### src/rtl/fifo_wr_arbiter_pkg.sv
// Shared definitions for the FIFO write-port arbiter and its helpers.
package fifo_wr_arbiter_pkg;

    // Arbiter FSM state encoding.
    typedef enum logic {
        ST_IDLE  = 1'b0,
        ST_GRANT = 1'b1
    } state_t;

    // Index width for n requesters; at least one bit so n==1 stays legal.
    function automatic int idx_w(input int n);
        return (n > 1) ? $clog2(n) : 1;
    endfunction

endpackage

### src/rtl/fifo_wr_arbiter_rr_arbiter.sv
// Combinational round-robin pick: the first set request found searching
// upward from last+1 with wrap-around. Produces a one-hot pick and its index.
module rr_arbiter
    import fifo_wr_arbiter_pkg::*;
#(
    parameter int N_REQ = 4
) (
    input  logic [N_REQ-1:0]        req,
    input  logic [idx_w(N_REQ)-1:0] last,
    output logic [N_REQ-1:0]        pick,
    output logic [idx_w(N_REQ)-1:0] idx
);

    localparam int IDXW = idx_w(N_REQ);

    logic            found;
    logic [IDXW-1:0] cand;

    // Scan the requesters in rotated priority order; the first hit wins.
    always_comb begin
        pick  = '0;
        idx   = '0;
        found = 1'b0;
        cand  = '0;
        for (int k = 1; k <= N_REQ; k++) begin
            cand = IDXW'((int'(last) + k) % N_REQ);
            if (!found && req[cand]) begin
                found      = 1'b1;
                pick[cand] = 1'b1;
                idx        = cand;
            end
        end
    end

endmodule

### src/rtl/fifo_wr_arbiter.sv
// Round-robin arbiter sharing the FIFO write port between N_REQ producers.
// Grants bursts of up to BURST_MAX beats and never writes while wr_full is high.
//
//   state    | meaning
//   ---------+-----------------------------------------------------------
//   ST_IDLE  | no grant; arbitrate among valid requesters (one-cycle bubble)
//   ST_GRANT | gnt holds one requester; beats flow while valid and not full
module fifo_wr_arbiter
    import fifo_wr_arbiter_pkg::*;
#(
    parameter int N_REQ      = 4,
    parameter int DATA_WIDTH = 8,
    parameter int BURST_MAX  = 4
) (
    input  logic                        clk,
    input  logic                        rst,
    input  logic [N_REQ-1:0]            in_valid,
    input  logic [N_REQ*DATA_WIDTH-1:0] in_data,
    output logic [N_REQ-1:0]            in_ready,
    input  logic                        wr_full,
    output logic                        wr_en,
    output logic [DATA_WIDTH-1:0]       wr_data,
    output logic [N_REQ-1:0]            gnt,
    output logic                        busy
);

    localparam int IDXW = idx_w(N_REQ);
    localparam int CW   = $clog2(BURST_MAX + 1);

    state_t          state_q, state_d;
    logic [N_REQ-1:0] gnt_q, gnt_d;
    logic [IDXW-1:0] gidx_q, gidx_d;
    logic [IDXW-1:0] rr_last_q, rr_last_d;
    logic [CW-1:0]   burst_cnt_q, burst_cnt_d;

    logic [N_REQ-1:0] pick;
    logic [IDXW-1:0]  pick_idx;
    logic             beat;
    logic             last_beat;

    rr_arbiter #(
        .N_REQ (N_REQ)
    ) u_rr (
        .req  (in_valid),
        .last (rr_last_q),
        .pick (pick),
        .idx  (pick_idx)
    );

    // Write path: a beat needs a live grant, granted valid, room in the FIFO,
    // and no reset this cycle so nothing is accepted that reset then forgets.
    always_comb begin
        beat      = (state_q == ST_GRANT) & in_valid[gidx_q] & ~wr_full & ~rst;
        last_beat = beat & (burst_cnt_q == CW'(BURST_MAX - 1));
        wr_en     = beat;
        in_ready  = {N_REQ{beat}} & gnt_q;
        wr_data   = in_data[int'(gidx_q)*DATA_WIDTH +: DATA_WIDTH];
        gnt       = gnt_q;
        busy      = (state_q == ST_GRANT);
    end

    // Next-state logic: arbitrate in IDLE, count beats and release in GRANT.
    always_comb begin
        state_d     = state_q;
        gnt_d       = gnt_q;
        gidx_d      = gidx_q;
        rr_last_d   = rr_last_q;
        burst_cnt_d = burst_cnt_q;
        unique case (state_q)
            ST_IDLE: begin
                if (|in_valid) begin
                    state_d     = ST_GRANT;
                    gnt_d       = pick;
                    gidx_d      = pick_idx;
                    burst_cnt_d = '0;
                end
            end
            ST_GRANT: begin
                if (!in_valid[gidx_q] || last_beat) begin
                    state_d     = ST_IDLE;
                    gnt_d       = '0;
                    rr_last_d   = gidx_q;
                    burst_cnt_d = '0;
                end else if (beat) begin
                    burst_cnt_d = burst_cnt_q + CW'(1);
                end
            end
            default: state_d = ST_IDLE;
        endcase
    end

    // State registers with synchronous reset; requester 0 wins first after reset.
    always_ff @(posedge clk) begin
        if (rst) begin
            state_q     <= ST_IDLE;
            gnt_q       <= '0;
            gidx_q      <= '0;
            rr_last_q   <= IDXW'(N_REQ - 1);
            burst_cnt_q <= '0;
        end else begin
            state_q     <= state_d;
            gnt_q       <= gnt_d;
            gidx_q      <= gidx_d;
            rr_last_q   <= rr_last_d;
            burst_cnt_q <= burst_cnt_d;
        end
    end

endmodule

### config.mk
export PLATFORM = asap7
export DESIGN_NAME = fifo_wr_arbiter
export DESIGN_NICKNAME = d
export VERILOG_FILES = /design/src/rtl/fifo_wr_arbiter_pkg.sv /design/src/rtl/fifo_wr_arbiter_rr_arbiter.sv /design/src/rtl/fifo_wr_arbiter.sv
export SDC_FILE = /design/constraint.sdc
export NUM_CORES = 1
export LEC_CHECK = 0
export ABC_AREA = 0
export BUFFER_PORTS_ARGS = -buffer_cell BUFx4_ASAP7_75t_R
export CORE_UTILIZATION = 45
export CORNER = BC
export DETAILED_ROUTE_END_ITERATION = 7
export GPL_TIMING_DRIVEN = 0
export PLACE_DENSITY_LB_ADDON = 0.08
export SLEW_MARGIN = 15
export SYNTH_ARGS = -nofsm -noshare
export SYNTH_HDL_FRONTEND = slang
export SYNTH_SLANG_ARGS = --single-unit
### constraint.sdc
# times in ps, capacitances in fF
create_clock -name clk -period 180 [get_ports clk]
set_clock_uncertainty 10 [all_clocks]
set_input_delay 18 -clock clk [delete_from_list [all_inputs] [get_ports clk]]
set_output_delay 18 -clock clk [all_outputs]
set_load 1 [all_outputs]
# Word-level counts from Yosys, hierarchy flattened
# Index checks and enable logic that the tools add are counted.
[word_totals]
romBits = 0
latchBits = 0
ramBits = 0
output_inout_bits = 18
word_cells = 91
n_memories = 0
register_bits = 12
input_bits = 39
[op_classes]
n_bitwise = 11
order_cmp = 9
div_mod_pow = 0
shifts = 1
multipliers = 0
addsub = 5
n_eq_ne = 4
muxes = 39
reduce_logical = 17
[op_table]
columns = ["op", "n"]
rows = [
  ["$shiftx A32 B6 Y8", 1],
  ["$mux W4", 6],
  ["$lt A2 B3 Y1 const B", 5],
  ["$mux W1", 14],
  ["$or A4 B4 Y4", 3],
  ["$bmux W1 S2", 5],
  ["$mux W3", 3],
  ["$demux W1 S2", 4],
  ["$ge A2 B1 Y1 const B", 4],
  ["$mux W2", 4],
  ["$pmux W4 S2", 1],
  ["$reduce_and A2 Y1", 4],
  ["$logic_and A1 B1 Y1", 7],
  ["$pmux W3 S2", 1],
  ["$add A2 B1 Y2 const B", 2],
  ["$add A2 B2 Y2 const B", 2],
  ["$and A1 B1 Y1", 4],
  ["$and A4 B4 Y4", 1],
  ["$logic_not A1 Y1", 4],
  ["$reduce_or A4 Y1", 1],
  ["$add A3 B1 Y3 const B", 1],
  ["$eq A3 B2 Y1 const B", 1],
  ["$ne A3 B2 Y1 const B", 1],
  ["$not A1 Y1", 3],
  ["other kinds (4)", 4],
]

# Logic depth before layout (Yosys ltp)
# Gate-level depths: netlist (run 1).
[depth]
word_depth = 15
depth_mapped = 7
depth_no_buf = 5

# Modules after synthesis
# From an unflattened synthesis (run 1), not the netlist that was laid out.
[hier_totals]
cells_unflattened = 162
area_unflattened_um2 = 17.306
[modules_own_cells]
columns = ["module", "cells_each", "seq_area_each_um2", "n_inst", "area_per_inst_um2"]
rows = [
  ["fifo_wr_arbiter", 129, 3.499, 1, 14.026],
  ["rr_arbiter", 33, 0.000, 1, 3.280],
]

# Worst setup path after synthesis (run 1)
# No wires, ideal clock.
[synth_timing]
kind = "register to register"
from = "register gidx_q[1]"
to = "register burst_cnt_q[2]"
path_slack_ps = -6.5
setup_time_ps = 15.2
period_less_slack_ps = 186.5
arrival_ps = 161.3
path_buffers = 2
stages_incl_launch_ff = 7
required_time_ps = 154.8
cell_sequence = "DFFHQNx1 -> BUFx3 -> OA211x2 -> OR3x1 -> BUFx6f -> NOR2x1 -> OA211x2"
[synth_via]
elab_chain_len = 9
word_cells_on_any_way = 12
classes_between = "eq/ne (1); mux (4); bitwise (4); reduce/logical (3)"
[synth_rtl]
columns = ["item", "line_no", "text"]
rows = [
  ["start, declared", "fifo_wr_arbiter.sv:32", "logic [IDXW-1:0] gidx_q, gidx_d;"],
  ["start signal, assigned", "fifo_wr_arbiter.sv:103", "gidx_q <= gidx_d;"],
  ["$bmux W1 S2 (*)", "fifo_wr_arbiter.sv:53, fifo_wr_arbiter.sv:79", ""],
  ["$mux W1 (not written as such) (*)", "fifo_wr_arbiter.sv:53, fifo_wr_arbiter.sv:79", ""],
  ["$and A1 B1 Y1 (3 in a row)", "fifo_wr_arbiter.sv:53", "beat = (state_q == ST_GRANT) & in_valid[gidx_q] & ~wr_full & ~rst;"],
  ["$and A1 B1 Y1", "fifo_wr_arbiter.sv:54", "last_beat = beat & (burst_cnt_q == CW'(BURST_MAX - 1));"],
  ["$logic_or A1 B1 Y1", "fifo_wr_arbiter.sv:79", "if (!in_valid[gidx_q] || last_beat) begin"],
  ["$mux W3 / $ne A3 B2 Y1 (equally long branches)", "--", ""],
  ["$pmux W3 S2 / $reduce_and A2 Y1 (equally long branches)", "--", ""],
  ["end signal, assigned", "fifo_wr_arbiter.sv:105", "burst_cnt_q <= burst_cnt_d;"],
  ["end, declared", "fifo_wr_arbiter.sv:34", "logic [CW-1:0] burst_cnt_q, burst_cnt_d;"],
]
# Every way passes the cells marked *; elsewhere a longest branch is shown, timed or not. The select of a mux whose other input is x is not followed.
# A chain may end at the register's enable or synchronous reset.

# Final worst setup path (run 1)
[layout_timing]
from = "register gidx_q[1]"
to = "output in_ready[1]"
[layout_via]
elab_chain_len = 6
[layout_rtl]
columns = ["item", "line_no", "text"]
rows = [
  ["$bmux W1 S2", "fifo_wr_arbiter.sv:53", ""],
  ["$mux W1 (not written as such)", "fifo_wr_arbiter.sv:53", ""],
  ["$and A1 B1 Y1 (3 in a row)", "fifo_wr_arbiter.sv:53", ""],
  ["$and A4 B4 Y4", "fifo_wr_arbiter.sv:56", "in_ready = {N_REQ{beat}} & gnt_q;"],
  ["end, declared", "fifo_wr_arbiter.sv:19", "output logic [N_REQ-1:0] in_ready,"],
]
# Every way passes these cells. The select of a mux whose other input is x is not followed.

==> impl_metrics.ini, run 1 <==
[critical_path]
crit_path_end_kind = primary output
r2r_setup_slack_ps = -20
r2r-start = gidx_q[1]
crit_start = gidx_q[1]
critPathKind = reg -> out
cp.required_ps = 152
cp-start-kind = flop
crit_arrival_ps = 190
crit_path_end = in_ready[1]
crit_fanout = 7
r2r_cells = 9
r2r-end = burst_cnt_q[1]

[global_route]
grt_usage_pct = 8.34
grt_use_m4_pct = 2.27
top_usage_layer = M2
grt_pass1_wl_um = 731
grt.m3_usage_pct = 15.9
grt_overflow = 0
grt_pass1_vias = 1723
use_m2_pct = 16.8
grt_max_degree = 11

[clocking]
cts-buffers-inserted = 3
clk_latency_ps = 31
clk_pin_slew_worst_paths_ps = 18
clockBufferDepth = 2
clock_sinks = 12
cts_root_buf = BUFx2
tritoncts = built
htree_levels = 1

[die]
initial_utilization_pct = 47.7
core_area_um2 = 36.9
rows = 22
die-area_um2 = 68.1
ioPinCount = 57
die-height_um = 8.25
die_w_um = 8.25

[sta]
tightest_slew_ps = 43.0
relSlewSlack_pct = 86.6
setup_ws_ps = -37.9
final_hold_viol_count = 0
fin_setup_tns_ps = -457
setup_viol = 21
slew_viol_final = 0
fin_crit_sh_pct = 121
max_freq_ghz = 4.59
period_needed_ps = 218
rsz0062_at_grt = true

[layout]
nNetsFinal = 275
drive_gt1_share_pct = 64.3
num-fill-cells = 187
multi_input_area_um2 = 12.8
regArea_um2 = 3.50
insertedDiodeCount = 0
area_growth_pct = 59.0

[detailed_routing]
m4WireLength_um = 37
wl_per_cell_um = 1.61
drt_iter0_markers = 11
first_pass_iters = 2
wl_m2_um = 153
ant_nets = 0
drc_errors = 0
wl_m3_um = 211
routed_via_density = 6.18
vias = 1724
routed_wl_um = 448

[synth]
yosysWarnings = 1
syn_inst = 161
yosysSeqAreaShare_pct = 19.9
synth_xor_area_share_pct = 0
synthTopCellsByArea = DFFHQNx1 (20%), AO21x1 (12%), AND2x2 (9.5%)
netlist_top_cells_count = AO21x1 (24), AND2x2 (19), OA21x2 (16)
yosysMostFrequentCell = AO21x1
async_flop_share_pct = 0
synth_top_area_share_pct = 19.9
synth_compound_area_share_pct = 37.5
ys_seq_elements = 12
synth_fa_ha_area_share_pct = 0
synth_comb_area_leader = compound AO/OA/AOI/OAI gates
yosys.area_share.simple_pct = 30.8
synth_nets = 200
syn_area_um2 = 17.6
avgSynthCellArea_um2 = 0.109
synth_ff_type = DFFHQNx1
synth_top_cell_by_area = DFFHQNx1
yosysUniqueCellTypes = 27

[worst_hold_path]
hold_depth = 3
min_path_type = in -> reg

[run_status]
violations = negative setup slack
outcome = finished, violations left

[pwr]
fin_total_pwr_w = 0.000650
p_per_area_nw_per_um2 = 23200
leakagePower_nw = 20.9
ir_drop_v = 0.00663

[placement]
port_buffers = 53
hpwl_um = 337
place_congestion = 0.492

[flow_run]
maxCapViolations = 0
worst min-delay path by stage:
stage | startpoint | end | slack, ps
floorplan | in_valid[3] | gnt[3] | 13
global placement | rst | rr_last_q[0] | 24
detailed placement | rst | rr_last_q[0] | 24
CTS | in_valid[3] | gnt[3] | 0.6
global route | in_valid[0] | gnt[1] | 2
finish | in_valid[0] | gnt[1] | 2
flip-flops by register name, summed over array words and instances, names as in the netlist:
name         flops
gidx_q           2
gnt              4
burst_cnt_q      3
busy             1
rr_last_q        2
metal layers:
metal	part of all wire, %	vias to the layer above
M1	-	698
M2	34	873
M3	47	113
M4	8.3	40
M5	10	0
M6	0	0
M7	0	-
cell families (layout without fill, tap and decap cells):
kind of cell | after synthesis | count (layout)
DFF | 12 | 12
buffers and inverters | 29 | 103
and+or+nand+nor | 57 | 57
AOI/OAI and AO/OA | 63 | 63
timing repair:
item / 4_1_cts / 5_1_grt
pin swaps: 17 / 8
setup endpoints to repair: 16 / 20
hold endpoints to repair: 5 / 1
hold buffers: 2 / 1
setup buffers: 5 / 8
gates cloned: 2 / 0
gates resized for setup: 48 / 6
cells in the final DEF (no fill, tap or decap), drive strengths merged:
master	instances
AND2	19
AND3	1
AND5	1
AO21	24
AO22	3
AO221	3
AO32	3
AOI21	1
BUF	85
DFFHQN	12
INV	18
NAND2	7
NOR2	12
NOR3	1
OA21	16
OA211	8
OAI21	4
OAI22	1
OR2	11
OR3	4
OR4	1
worst max-delay path, cell delays in order (launching register included):
cell and delay, ps:
DFFHQNx1 44, BUFx3 18, NAND2x1 6, OA211x2 27, OR3x1 23, BUFx6f 18
NOR2x2 9, BUFx6f 12
stage by stage:
stage	instance area, um2	hold WS [ps]	std cells	utilization, %	setup slack, ps
6_report	28.0	2.29	279	75.8	-37.9
5_1_grt	28.0	1.95	279	75.8	-43.2
4_1_cts	27.1	0.575	271	73.5	-39.2
3_5_place_dp	24.3	24.3	258	65.8	-25.4
3_3_place_gp	24.3	24.0	258	65.8	-24.5
2_1_floorplan	17.6	13.2	161	-	-6.51
power by group:
group	switching, W	internal (W)	total [W]
Sequential	0.0000118	0.000122	0.000134
Combinational	0.000170	0.000276	0.000445
Clock	0.0000354	0.0000358	0.0000712
Total	0.000217	0.000433	0.000650
cell type report:
class	count	area share, %
well taps	44	4.59
multi-input cells	120	45.6
flip-flops and latches	12	12.5
plain buffers	11	5.53
repair buffers	70	27.3
inverters	18	3.23
clock buffers	4	1.20
(Power assumes the default switching activity.)
==> inputs of run 2 (changes only) <==
- PLACE_DENSITY_LB_ADDON: 0.08 -> 0.25
==> impl_metrics.ini, run 2 (same netlist as run 1, synthesis figures left out) <==
[run_status]
outcome = finished, violations left
violations = negative setup slack

[sta]
fin_crit_sh_pct = 124
setup_viol = 22
period_needed_ps = 223
tightest_slew_ps = 42.3
relSlewSlack_pct = 86.8
rsz0062_at_grt = true
whs_ps = 1.21
slew_viol_final = 0
setup_ws_ps = -43.0
final_hold_viol_count = 0
fin_setup_tns_ps = -530
max_freq_ghz = 4.48

[layout]
layout_common_cells = BUFx4 (40), BUFx6f (24), AO21x1 (24)
drive_gt1_share_pct = 65.7
fin_cells = 283
multi_input_area_um2 = 13.1
insertedDiodeCount = 0
final_common_cell = BUFx4
regArea_um2 = 3.51
nNetsFinal = 279
num-fill-cells = 169
largest_reg_flops = 4
area_growth_pct = 64.3

[clocking]
cts_root_buf = BUFx2
cts-buffers-inserted = 3
htree_levels = 1
clockBufferDepth = 2
clock_sinks = 12
clk_pin_slew_worst_paths_ps = 19
tritoncts = built
clk_latency_ps = 31

[detailed_routing]
routed_via_density = 6.15
ant_nets = 0
first_pass_iters = 3
vias = 1741
drc_errors = 0
wl_per_cell_um = 1.67
drt_iter0_markers = 34
routed_wl_um = 472

[die]
rows = 22
die_w_um = 8.25
core_area_um2 = 36.9
die-area_um2 = 68.1
ioPinCount = 57
initial_utilization_pct = 47.7
die-height_um = 8.25

[critical_path]
crit_arrival_ps = 195
r2r_setup_slack_ps = -19
cp-start-kind = flop
cp.required_ps = 152
crit_path_cell_trace = BUFx3 -> NAND2x1 -> OA211x2 -> OR3x1 -> BUFx6f -> NOR2x2 -> BUFx6f
crit_top_cell = BUFx6f
r2r-start = gidx_q[1]
r2r_cells = 8
crit_fanout = 7
max_stage_delay_ps = 45
cp_slowest_cell = DFFHQNx1
r2r-end = burst_cnt_q[2]
critPathKind = reg -> out
crit_path_end_kind = primary output

[pwr]
p_clk_share_pct = 10.6
leakagePower_nw = 22.2
combPwrFrac_pct = 69.7
p_switching_w = 0.000225
ir_drop_v = 0.00763
intPower_w = 0.000455
fin_total_pwr_w = 0.000680
seq_power_share_pct = 19.6
p_per_area_nw_per_um2 = 23600
power.share.switching_pct = 33.0

[placement]
dp_cells = 258
place_worst_setup_slack_ps = -25.3
port_buffers = 53
place_congestion = 0.494
hpwl_um = 335

[global_route]
grt_max_degree = 11
grt_overflow = 0
grt_pass1_vias = 1699
grt_pass1_wl_um = 689
grt_usage_pct = 7.71

[worst_hold_path]
hold_depth = 2
min_from = in_valid[3]
holdPathEnd = gnt[3]
min_path_type = in -> reg

[flow_run]
maxCapViolations = 0
run 2: worst max path at each step:
| stage | slack [ps] | to | startpoint | depth (start not counted) |
|---|---|---|---|---|
| 4_1_cts | -39 | in_ready[3] | gidx_q[1] | 7 |
| 6_report | -43 | in_ready[1] | gidx_q[1] | 7 |
| 5_1_grt | -47 | in_ready[1] | gidx_q[1] | 7 |
| 2_1_floorplan | -7 | burst_cnt_q[2] | gidx_q[1] | 6 |
| 3_3_place_gp | -25 | wr_data[6] | gidx_q[1] | 7 |
| 3_5_place_dp | -25 | wr_data[6] | gidx_q[1] | 7 |
run 2: area by class of cell:
class	instances	share of cell area [%]
inverters	18	3.13
clock buffers	4	1.16
multi-input cells	120	45.4
flip-flops and latches	12	12.2
well taps	44	4.44
repair buffers	74	28.4
plain buffers	11	5.35
run 2: repair_timing:
item	4_1_cts	5_1_grt
endpoints found under the hold margin	5	0
resized for setup	46	17
setup buffers	5	14
hold buffers	2	0
pin swaps	19	12
setup endpoints to repair	16	21
run 2: power groups by stage:
stage	Combinational (W)	Sequential [W]	Clock, W
6_report	0.000474	0.000134	0.0000724
5_1_grt	0.000490	0.000134	0.0000743
4_1_cts	0.000407	0.000133	0.0000713
3_5_place_dp	0.000347	0.000136	0
3_3_place_gp	0.000342	0.000136	0
2_1_floorplan	0.000250	0.000136	0
run 2: stage by stage:
step,utilization (%),cell area [um2]
CTS,72.4,26.7
finish,78.3,28.9
detailed placement,65.8,24.3
global route,78.3,28.9
floorplan,-,17.6
global placement,65.8,24.3
run 2: worst max-delay path, delay by kind of cell, from the launching register on:
kind,cells,cell delay (ps)
AND/OR/NAND/NOR,3,39
flip-flops,1,45
AO/OA/AOI/OAI,1,27
buffers and inverters,3,49
run 2: routing by layer:
layer / vias up / global-route usage (%) / wire length [um]
M1: 706 / - / -
M2: 903 / 15.5 / 170
M3: 90 / 16.7 / 245
M4: 42 / 1.47 / 24
M5: 0 / 3.61 / 32
M6: 0 / 0 / 0
M7: - / 0 / 0
